<file path="config.mk">
export PLATFORM = asap7
export DESIGN_NAME = par2ser_nw
export DESIGN_NICKNAME = d
export VERILOG_FILES = /design/src/rtl/par2ser_nw_pkg.sv /design/src/rtl/p2s_slot.sv /design/src/rtl/par2ser_nw.sv
export SDC_FILE = /design/constraint.sdc
export NUM_CORES = 1
export LEC_CHECK = 0
export BUFFER_PORTS_ARGS = -buffer_cell BUFx2_ASAP7_75t_R
export CORE_MARGIN = 1
export CORE_UTILIZATION = 47
export CORNER = TC
export CTS_CLUSTER_SIZE = 40
export DETAILED_ROUTE_END_ITERATION = 16
export HOLD_SLACK_MARGIN = 8.0
export MAX_ROUTING_LAYER = M5
export PLACE_DENSITY = 0.71
export SYNTH_ARGS = -nofsm -noshare
export SYNTH_HDL_FRONTEND = slang
export SYNTH_SLANG_ARGS = --single-unit
</file>
<file path="constraint.sdc">
# times in ps, capacitances in fF
create_clock -name clk -period 243 [get_ports clk]
set_input_delay 72.9 -clock clk [delete_from_list [all_inputs] [get_ports clk]]
set_output_delay 72.9 -clock clk [all_outputs]
set_load 1 [all_outputs]
</file>
<file path="src/rtl/par2ser_nw_pkg.sv">
// Shared word-order constants and elaboration helpers for the N-word parallel-to-serial converter.
package par2ser_nw_pkg;

  localparam int unsigned P2S_MSB_FIRST = 0;
  localparam int unsigned P2S_LSB_FIRST = 1;

  // Smallest r with 2**r >= n; sizes the word index.
  function automatic int unsigned clog2(input int unsigned n);
    int unsigned r;
    r = 0;
    for (int unsigned i = 0; i < 32; i++) begin
      if ((32'd1 << i) < n) r = i + 1;
    end
    return r;
  endfunction

endpackage

</file>
<file path="src/rtl/p2s_slot.sv">
// Single-entry register with a valid flag; load takes priority over clear.
module p2s_slot #(
  parameter int unsigned W = 32
) (
  input  logic         clk,
  input  logic         rst,
  input  logic         load,
  input  logic         clear,
  input  logic [0:W-1] din,
  output logic [0:W-1] dout,
  output logic         valid
);

  always_ff @(posedge clk) begin
    if (rst) begin
      dout  <= '0;
      valid <= 1'b0;
    end else if (load) begin
      dout  <= din;
      valid <= 1'b1;
    end else if (clear) begin
      valid <= 1'b0;
    end
  end

endmodule

</file>
<file path="src/rtl/par2ser_nw.sv">
// Parallel-to-serial converter: one NWORDS-word group in, NWORDS words out, with a
// holding slot that refills while the current group drains so groups run back to back.
module par2ser_nw
  import par2ser_nw_pkg::*;
#(
  parameter int unsigned DWIDTH    = 16,
  parameter int unsigned NWORDS    = 2,
  parameter int unsigned LSB_FIRST = P2S_MSB_FIRST
) (
  input  logic                       clk,
  input  logic                       rst,
  output logic                       req_in,
  input  logic                       ack_in,
  input  logic [0:DWIDTH*NWORDS-1]   data_in,
  output logic                       req_out,
  input  logic                       ack_out,
  output logic [0:DWIDTH-1]          data_out,
  output logic                       last_out
);

  localparam int unsigned DDWIDTH = DWIDTH * NWORDS;
  localparam int unsigned IDXW    = clog2(NWORDS);
  localparam logic [IDXW-1:0] LAST_IDX = IDXW'(NWORDS - 1);

  if (NWORDS < 2 || NWORDS > 16) begin : g_bad_nwords
    $error("par2ser_nw: NWORDS must be in 2..16");
  end

  logic [0:DDWIDTH-1] hb_data;
  logic               hb_valid;
  logic [0:DDWIDTH-1] ob, ob_n;
  logic               ob_valid, ob_valid_n;
  logic [IDXW-1:0]    idx, idx_n, sel_n;
  logic [0:DWIDTH-1]  word_n;
  logic               hb_load, out_xfer, group_done, move, hb_valid_n;

  p2s_slot #(.W(DDWIDTH)) u_hb (
    .clk   (clk),
    .rst   (rst),
    .load  (hb_load),
    .clear (move),
    .din   (data_in),
    .dout  (hb_data),
    .valid (hb_valid)
  );

  // Handshake decode and next state of the output buffer.
  always_comb begin
    hb_load    = req_in && ack_in;
    out_xfer   = ob_valid && ack_out;
    group_done = out_xfer && (idx == LAST_IDX);
    move       = hb_valid && (!ob_valid || group_done);
    hb_valid_n = hb_load || (hb_valid && !move);

    ob_n       = ob;
    ob_valid_n = ob_valid;
    idx_n      = idx;
    if (move) begin
      ob_n       = hb_data;
      ob_valid_n = 1'b1;
      idx_n      = '0;
    end else if (group_done) begin
      ob_valid_n = 1'b0;
      idx_n      = '0;
    end else if (out_xfer) begin
      idx_n = idx + IDXW'(1);
    end

    sel_n  = (LSB_FIRST == P2S_LSB_FIRST) ? (LAST_IDX - idx_n) : idx_n;
    word_n = '0;
    for (int unsigned k = 0; k < NWORDS; k++) begin
      if (sel_n == IDXW'(k)) word_n = ob_n[k*DWIDTH +: DWIDTH];
    end
  end

  // Outputs are registered from the next state so they line up with ob/idx.
  always_ff @(posedge clk) begin
    if (rst) begin
      ob       <= '0;
      ob_valid <= 1'b0;
      idx      <= '0;
      req_in   <= 1'b0;
      req_out  <= 1'b0;
      last_out <= 1'b0;
      data_out <= '0;
    end else begin
      ob       <= ob_n;
      ob_valid <= ob_valid_n;
      idx      <= idx_n;
      req_in   <= !hb_valid_n;
      req_out  <= ob_valid_n;
      last_out <= ob_valid_n && (idx_n == LAST_IDX);
      data_out <= word_n;
    end
  end

endmodule

</file>
# [Word level (Yosys, flattened, before mapping)]
# Index checks and enable logic that the tools add are counted.
# Widths: inputs -> output; s select.
[totals] register_bits=85 in_bits=36 output_inout_bits=19 word_cells=30
[op_classes] addsub=1 muxes=9 reduce_logical=12
[op_table] op="$mux 32" n=1
[op_table] op="$mux 16" n=1
[op_table] op="$mux 1" n=7
[op_table] op="$logic_and 1x1->1" n=6
[op_table] op="$logic_not 1->1" n=3
[op_table] op="$logic_or 1x1->1" n=2
[op_table] op="$reduce_bool 2->1" n=1
[op_table] op="$add 1x1->1 const B" n=1

# [Depth between registers and ports, before layout]
# Gate-level depths: netlist of run 1.
[logic_depth] depth_word=8 ltp_mapped=7 depth_no_buf=5

# [Cells and area by module]
# From an unflattened synthesis of run 1, not the netlist that was laid out.
[hier_totals] cells_unflattened=447 hier_area_um2=56.381
[by_module_without_submodules] module="par2ser_nw" instances=1 cells_per_inst=272 area_per_inst_um2=34.292 seq_area_each_um2=15.163
[by_module_without_submodules] module="p2s_slot" instances=1 cells_per_inst=175 area_per_inst_um2=22.089 seq_area_each_um2=9.623

# [Worst setup path after synthesis of run 1]
# Ideal clock, no wire load.
[synth_path] kind="flip-flop to flip-flop" from="reg ob_valid" to="reg data_out[1] in the netlist's numbering" setup_time_ps=21.5 t_arrival_ps=228.2 required_time_ps=221.5 slack_ps=-6.7 path_stages_with_launch=7 cell_sequence="DFFHQNx1 -> INVx3 -> AND2x4 -> OR3x2 -> BUFx6f -> AO222x2 -> AOI21x1"
[synth_via] elab_chain_cells=6
[synth_lines] item="from (decl)" line="par2ser_nw.sv:32" rtl="logic ob_valid, ob_valid_n;"
[synth_lines] item="from (signal assigned)" line="par2ser_nw.sv:88" rtl="ob_valid <= ob_valid_n;"
[synth_lines] item="$logic_and 1x1->1" line="par2ser_nw.sv:50" rtl="out_xfer = ob_valid && ack_out;"
[synth_lines] item="$logic_and 1x1->1" line="par2ser_nw.sv:51" rtl="group_done = out_xfer && (idx == LAST_IDX);"
[synth_lines] item="$logic_or 1x1->1" line="par2ser_nw.sv:52" rtl="move = hb_valid && (!ob_valid || group_done);"
[synth_lines] item="$logic_and 1x1->1" line="par2ser_nw.sv:52"
[synth_lines] item="$mux 32 or $mux 1 (tied branches)" line="par2ser_nw.sv:58" rtl="if (move) begin"
[synth_lines] item="$mux 16 *" line="par2ser_nw.sv:72" rtl="if (sel_n == IDXW'(k)) word_n = ob_n[k*DWIDTH +: DWIDTH];"
[synth_lines] item="to (signal assigned)" line="par2ser_nw.sv:93" rtl="data_out <= word_n;"
[synth_lines] item="to (decl)" line="par2ser_nw.sv:17" rtl="output logic [0:DWIDTH-1] data_out,"
# Every way passes the cells marked *; elsewhere a longest branch is shown, timed or not.
# A chain may end at the register's enable or synchronous reset.

# [Worst setup path in the final report of run 1]
[layout_path] from="reg u_hb.valid" to="reg data_out[7] in the netlist's numbering"
[layout_via] elab_chain_cells=3
[layout_lines] item="from (decl)" line="p2s_slot.sv:11" rtl="output logic valid"
[layout_lines] item="from (signal assigned)" line="p2s_slot.sv:17" rtl="valid <= 1'b0;"
[layout_lines] item="from (signal assigned)" line="p2s_slot.sv:20" rtl="valid <= 1'b1;"
[layout_lines] item="from (signal assigned)" line="p2s_slot.sv:22" rtl="valid <= 1'b0;"
[layout_lines] item="$logic_and 1x1->1 *" line="par2ser_nw.sv:52"
[layout_lines] item="$mux 32 or $mux 1 (tied branches)" line="par2ser_nw.sv:58"
[layout_lines] item="$mux 16 *" line="par2ser_nw.sv:72"
# Marked as above.

==> out/metrics.cfg, run 1 <==
[power_and_ir_drop]
p_per_area_mw_per_mm2 = 14200
ir_drop_mv = 9.66
total_power_uw = 931
p_leak_nw = 61.0

[cells_and_area]
drive_gt1_share_pct = 49.4
fin_cells = 523
diodes = 0
layout.nets = 476
post-route-util_pct = 58.4
syn2layout_area_growth_pct = 22.0

[outcome]
violations = negative setup slack
status = finished with violations

[clock_tree]
cts_max_level = 3
clockBufferDepth = 2
clock_latency_ps = 65
holdBufCountCts = 0
clock-root-buffer = BUFx4
clock-sinks = 85
clkTransAtPathRegs_ps = 27
cts_buffers = 9
cts_tree = done

[route]
detail_route.wl_per_cell_um = 1.97
routed_wl_mm = 1.03
postRouteAntennaNets = 0
num_vias = 3579
drt_iter0_drc = 76
drc = 0
via_per_inst = 6.84
firstDrtPassIters = 3

[placed_design]
dp_cells = 497
io_buffer_count = 54
place_congestion = 0.570
dp_slack_ps = -17.8
hpwl_um = 701

[worst_setup_path]
reg2reg_from = u_hb.valid
cp.arrival_ps = 294
endpoint_kind = flip-flop
crit_chain = INVx6, BUFx10, NAND2x1, BUFx6f, AO222x2, AOI21x1
max_stage_delay_ps = 72
reg2reg_to = data_out[7]
crit_path_start = u_hb.valid
critPathRequiredTime_ps = 292
critical_path_class = flip-flop to flip-flop
rr_worst_depth = 6
cp-start-kind = flip-flop
slowest_stage = DFFHQNx1
crit_fanout = 34
r2r_slack_ps = -2

[global_route]
grt_max_degree = 35
grt_usage_pct = 10.3
grt_pass1_vias = 3444
grt_pass1_wl_mm = 1.66
grt_overflow = 0

[timing]
min_period_over_period_pct = 101
tightest_slew_ps = 134
slew_viol_final = 0
setup_viol_count_final = 6
relSlewSlack_pct = 58.1
rsz0062_at_grt = true
post-route-worst-setup-slack_ps = -2.00
timing.fmax_mhz = 4080
skew_ps = 4.17
period_needed_ps = 245
final-hold-violation-count = 0

[synth]
synthCells = 352
ys_ff_latch = 85
syn_avg_cell_area_sq_um = 0.152
synth_top_flop_cell = DFFHQNx1
synth_area_sq_um = 53.6
ys_seq_area_share_pct = 46.2
yosys_warnings = 1
async_reset_ff_share_pct = 0
synth.distinct_cells = 24
syn_nets = 388

[floorplan]
die_w_um = 12.7
fp.coreArea_sq_um = 112
boundaryPins = 55
die-area_sq_um = 161
num_rows = 39
initial_utilization_pct = 47.9
die_h_um = 12.7

[min_path]
worstHoldEndpoint = u_hb.dout[25]
hp-class = input pin to flip-flop
hold_depth = 2
hold_start = data_in[25]

[job]
drv_cap = 0

## stage by stage
step	area (sq um)	hold slack [ps]	TNS, ps
2_1_floorplan	53.6	58.3	-60.1
3_3_place_gp	62.0	60.1	-237
3_5_place_dp	62.0	60.3	-254
4_1_cts	64.9	34.4	-97.0
5_1_grt	65.4	31.0	-61.1
6_report	65.4	36.0	-7.01
## layout by cell type (no fill, tap or decap), drive strengths merged
cell    count
AO21        1
OA211      32
BUF       125
AO222      16
NOR3       17
INV        25
OR3         3
AOI221     16
NOR2        1
AND2       19
NAND2      35
AOI21      17
DFFHQN     85
OA21       19
OR4        16
XOR2        1
AND3       17
## worst max-delay path by stage
| stage | depth (start not counted) | slack [ps] | to |
|---|---|---|---|
| after detailed placement | 5 | -18 | data_out[15] |
| after floorplan | 6 | -6 | data_out[1] |
| after global placement | 5 | -16 | data_out[0] |
| after global routing | 3 | -8 | req_out |
| final | 6 | -2 | data_out[7] |
| after CTS | 6 | -10 | data_out[6] |
## state kept, by name (all words and copies together) (netlist names)
register	flops
idx	1
data_out	16
ob_valid	1
u_hb.valid	1
ob	32
last_out	1
req_in	1
u_hb.dout	32
## what timing repair did
action	CTS	global route
endpoints found under the setup margin	17	20
hold endpoints to repair	0	0
setup buffers	4	6
gates resized for setup	4	3
pin swaps	0	1
gates cloned	1	0
## cells in the mapped netlist (2+ instances only)
library cell	number	area share (%)
AND2x2	17	2.8
AND2x4	2	0.54
AND3x1	17	2.8
AO222x2	16	5.2
AOI21x1	17	3.7
AOI221x1	16	6.1
BUFx2	28	3.8
BUFx3	5	0.82
BUFx6f	2	0.54
DFFHQNx1	85	46
INVx1	20	1.6
NAND2x1	35	5.7
NOR3x1	17	5.1
OA211x2	32	7.0
OA21x2	19	3.6
OR4x1	16	3.0
## cells by family after synthesis
group                  synth area share, %
AO/OA/AOI/OAI                         25.8
XOR/XNOR                             0.299
buffers and inverters                 7.26
flip-flops                            46.2
AND/OR/NAND/NOR                       20.4
## layer usage
metal  vias up  GRT usage, %  wire, um
M1        1460             -         -
M2        1932          19.4       459
M3         152          14.4       477
M4          35          2.55        65
M5           0          2.66        28
M6           0             -         0
M7           -             -         0
## cell type report
class | count | area [sq um]
clock buffers | 14 | 2.08
clock inverters | 2 | 0.190
fillers | 575 | 46.6
inverters | 23 | 1.12
multi-input cells | 210 | 25.0
flip-flops and latches | 85 | 24.8
well taps | 78 | 2.27
repair buffers | 111 | 9.90
## critical path: cells and delay by family (launching register included)
family | cells | cell delay, ps
and+or+nand+nor | 1 | 19
DFF | 1 | 72
AOI/OAI and AO/OA | 2 | 60
buffers and inverters | 3 | 71
## report_power, final
group / internal, mW / switching [mW] / leakage [nW]
clock: 0.171 / 0.146 / 3.08
combinational: 0.0824 / 0.0703 / 39.0
sequential: 0.448 / 0.0143 / 19.0
(Power assumes the default switching activity.)
==> run 2, diff against run 1 <==
- CTS_BUF_LIST: default -> BUFx16f_ASAP7_75t_R
==> out/metrics.cfg, run 2 (same netlist as run 1, synthesis figures left out) <==
[cells_and_area]
multi_input_area_sq_um = 25.0
seqCellArea_sq_um = 24.8
final_common_cell = DFFHQNx1
drive_gt1_share_pct = 49.4
final_cell_mix = DFFHQNx1, BUFx2, BUFx3
postLayoutCellArea_sq_um = 66.8
fillCellCount = 558
syn2layout_area_growth_pct = 24.6
reg.largest.list = ob (32), u_hb.dout (32), data_out (16)
layout.nets = 476
diodes = 0

[clock_tree]
clock-root-buffer = BUFx16f
cts_tree = done
clock_latency_ps = 49
holdBufCountCts = 0
clock-sinks = 85
cts_buffers = 9
clockBufferDepth = 2
cts_max_level = 3
clkTransAtPathRegs_ps = 12

[global_route]
grt_pass1_vias = 3464
grt_pass1_wl_mm = 1.67
grt_usage_pct = 10.4
grt_overflow = 0
grt_max_degree = 35

[placed_design]
place_congestion = 0.570
io_buffer_count = 54
place_area_sq_um = 62.0
hpwl_um = 701
dp_slack_ps = -17.8

[timing]
rsz0062_at_grt = true
relSlewSlack_pct = 59.7
setup_viol_count_final = 0
timing.fmax_mhz = 4120
tightest_slew_ps = 129
period_needed_ps = 243
final-hold-violation-count = 0
post-route-worst-setup-slack_ps = 0.321
slew_viol_final = 0
min_period_over_period_pct = 99.9
skew_ps = 4.59

[route]
detail_route.wl_per_cell_um = 1.98
postRouteAntennaNets = 0
firstDrtPassIters = 4
drc = 0
drt_iter0_drc = 106
num_vias = 3581
via_per_inst = 6.85
routed_wl_mm = 1.03

[job]
drv_cap = 0

[min_path]
hp-class = input pin to flip-flop

[power_and_ir_drop]
p_leak_nw = 63.7
p_per_area_mw_per_mm2 = 16300
sequentialPowerShare_pct = 43.2
power_frac_clock_pct = 42.8
ir_drop_mv = 9.96
power.switching_uw = 260
p_sw_share_pct = 23.9
p_int_uw = 827
power_frac_comb_pct = 14.0

[worst_setup_path]
slowest_stage = DFFHQNx1
worst-path-buf-inv = 1
crit_chain = AO21x2, BUFx3, AND3x1, OR4x1, AOI21x1
endpoint_kind = flip-flop
cp.arrival_ps = 271
crit_fanout = 6
critical_path_class = flip-flop to flip-flop
crit_family = flip-flops
critPathRequiredTime_ps = 272
cp-start-kind = flip-flop
max_stage_delay_ps = 67

[floorplan]
fp.coreArea_sq_um = 112
boundaryPins = 55
die-area_sq_um = 161
initial_utilization_pct = 47.9
die_h_um = 12.7
die_w_um = 12.7
num_rows = 39

[outcome]
status = finished clean

[run 2: changes by cell type in the layout (fill, tap and decap cells not counted), sizes merged]
| cell | before | now |
|---|---|---|
| BUF | 125 | 121 |
| INV | 25 | 29 |
[run 2: path summary, 6_finish.rpt]
| kind | start | endpoint | slack, ps | cells after the start |
|---|---|---|---|---|
| hold / removal | data_in[24] | u_hb.dout[24] | 57 | 2 |
| setup reg to reg | ob_valid | data_out[6] | 0.3 | 5 |
| hold reg to reg | ob[17] | ob[17] | 61 | 1 |
| setup / recovery | ob_valid | data_out[6] | 0.3 | 5 |
[run 2: repair_timing]
action / in CTS / in global routing
resized for setup: 2 / 6
setup buffers: 3 / 5
pin swaps: 1 / 11
cloned: 1 / 1
setup endpoints to repair: 10 / 13
[run 2: layout make-up]
| class | count | share of cell area, % |
|---|---|---|
| clock buffers | 10 | 4.80 |
| flip-flops and latches | 85 | 37.1 |
| clock inverters | 6 | 0.633 |
| well taps | 78 | 3.40 |
| multi-input cells | 210 | 37.5 |
| repair buffers | 111 | 14.9 |
| inverters | 23 | 1.68 |
[run 2: metal layers]
metal | routed length, um | global-route usage, % | up-vias
M1 | - | - | 1460
M2 | 457 | 19.2 | 1922
M3 | 476 | 14.6 | 166
M4 | 71 | 2.63 | 33
M5 | 27 | 2.61 | 0
M6 | 0 | - | 0
M7 | 0 | - | -
[run 2: stage by stage]
stage | hold WS [ps] | std cells | power, mW | setup TNS (ps) | utilization (%)
final | 56.5 | 523 | 1.09 | 0 | 59.7
after global routing | 54.2 | 523 | 1.11 | -38.0 | 59.7
after CTS | 54.4 | 517 | 1.09 | 0 | 59.0
after detailed placement | 60.3 | 497 | 0.627 | -254 | 55.4
after global placement | 60.1 | 497 | 0.626 | -237 | 55.4
after floorplan | 58.3 | 352 | 0.582 | -60.1 | -
[run 2: power by group through the flow]
stage               Combinational (mW)  Clock (mW)  Sequential (mW)
floorplan                        0.105           0            0.477
global placement                 0.146           0            0.480
detailed placement               0.147           0            0.480
CTS                              0.150       0.467            0.470
global route                     0.159       0.480            0.471
finish                           0.152       0.466            0.470
==> run 3, diff against run 2 <==
- PLACE_DENSITY: 0.71 -> 0.68
==> out/metrics.cfg, run 3 (same netlist as run 1, synthesis figures left out) <==
[outcome]
status = finished clean

[worst_setup_path]
max_stage_delay_ps = 68
cpMostUsedCell = AOI21x1
worst-path-buf-inv = 2
crit_family = flip-flops
endpoint_kind = flip-flop
rr_worst_depth = 6
crit_cells = 6
cp-start-kind = flip-flop
r2r_slack_ps = 6
reg2reg_from = ob_valid
slowest_stage = DFFHQNx1
cp.arrival_ps = 269
crit_chain = BUFx3, AOI21x1, BUFx6f, OA21x2, OR4x1, AOI21x1
critPathRequiredTime_ps = 275
crit_fanout = 9
critical_path_class = flip-flop to flip-flop
reg2reg_to = data_out[5]

[min_path]
hold_depth = 2
hold_start = rst
worstHoldEndpoint = ob[0]
hp-class = input pin to flip-flop

[clock_tree]
holdBufCountCts = 0
cts_buffers = 9
clock_latency_ps = 49
clock-root-buffer = BUFx16f
cts_max_level = 3
cts_setup_buffers = 0
clkTransAtPathRegs_ps = 12
cts_tree = done
clockBufferDepth = 2
clock-sinks = 85

[power_and_ir_drop]
ir_drop_mv = 15.5
total_power_mw = 1.12
p_per_area_mw_per_mm2 = 16800
p_leak_nw = 63.0

[floorplan]
die_h_um = 12.7
die-area_sq_um = 161
initial_utilization_pct = 47.9
boundaryPins = 55
fp.coreArea_sq_um = 112
num_rows = 39
die_w_um = 12.7

[timing]
setup_viol_count_final = 0
skew_ps = 4.56
min_period_over_period_pct = 97.5
slew_viol_final = 0
tightest_slew_ps = 84.8
period_needed_ps = 237
timing.fmax_mhz = 4220
relSlewSlack_pct = 73.5
final-hold-violation-count = 0
holdWs_ps = 54.7
rsz0062_at_grt = false

[global_route]
grt_usage_pct = 10.8
grt_overflow = 0
grt_util_m2_pct = 20.0
grt_pass1_vias = 3495
grt_pass1_wl_mm = 1.71
grt_use_m4_pct = 3.46
grt_busiest_layer = M2
grt_use_m3_pct = 15.4
grt_max_degree = 39

[cells_and_area]
fin_cells = 517
multi_input_area_sq_um = 25.0
seqCellArea_sq_um = 24.8
layout.nets = 470
reg.largest.list = ob (32), u_hb.dout (32), data_out (16)
diodes = 0
drive_gt1_share_pct = 48.7
syn2layout_area_growth_pct = 24.4
final_common_cell = DFFHQNx1
fillCellCount = 550
final_cell_mix = DFFHQNx1, BUFx2, BUFx3

[placed_design]
place_congestion = 0.556
io_buffer_count = 54
dp_cells = 501
hpwl_um = 710

[route]
postRouteAntennaNets = 0
routed_wl_mm = 1.04
firstDrtPassIters = 4
wl_m4_um = 81
m2_length_um = 445
detail_route.wl_per_cell_um = 2.02
routed-wl-m3_um = 494
drc = 0
drt_iter0_drc = 93
via_per_inst = 7.00
num_vias = 3620

[job]
drv_cap = 0

-- run 3: layer usage --
metal	vias up	part of all wire, %
M7	-	0
M6	0	0
M5	0	1.9
M4	27	7.8
M3	178	47
M2	1967	43
M1	1448	-
-- run 3: final cells by class --
cell class              instances  area share [%]
clock buffers                  11            5.29
clock inverters                 5           0.940
inverters                      23            1.68
multi-input cells             210            37.5
flip-flops and latches         85            37.2
well taps                      78            3.41
repair buffers                105            14.0
-- run 3: how the worst max path moves through the flow --
| stage | to | slack, ps | startpoint |
|---|---|---|---|
| 2_1_floorplan | data_out[1] | -6 | ob_valid |
| 3_3_place_gp | data_out[3] | -16 | ack_out |
| 3_5_place_dp | data_out[8] | -17 | ack_out |
| 4_1_cts | data_out[0] | 0.3 | u_hb.valid |
| 5_1_grt | data_out[5] | 1 | ob_valid |
| 6_report | data_out[5] | 6 | ob_valid |
-- run 3: report_power, final --
group          internal (mW)  switching (mW)
clock                  0.319           0.184
sequential             0.455          0.0144
combinational         0.0805          0.0697
-- run 3: timing repair --
item	in CTS	in global routing
gates cloned	1	0
endpoints found under the setup margin	5	13
pin swaps	1	0
hold endpoints to repair	0	0
gates resized for setup	0	4
-- run 3: stage by stage --
stage / area, sq um / TNS, ps / util (%) / setup WS (ps)
final: 66.7 / 0 / 59.6 / 6.04
after global routing: 66.7 / 0 / 59.6 / 1.48
after CTS: 66.6 / 0 / 59.5 / 0.328
after detailed placement: 62.4 / -261 / 55.7 / -17.1
after global placement: 62.4 / -254 / 55.7 / -16.4
after floorplan: 53.6 / -60.1 / - / -6.01
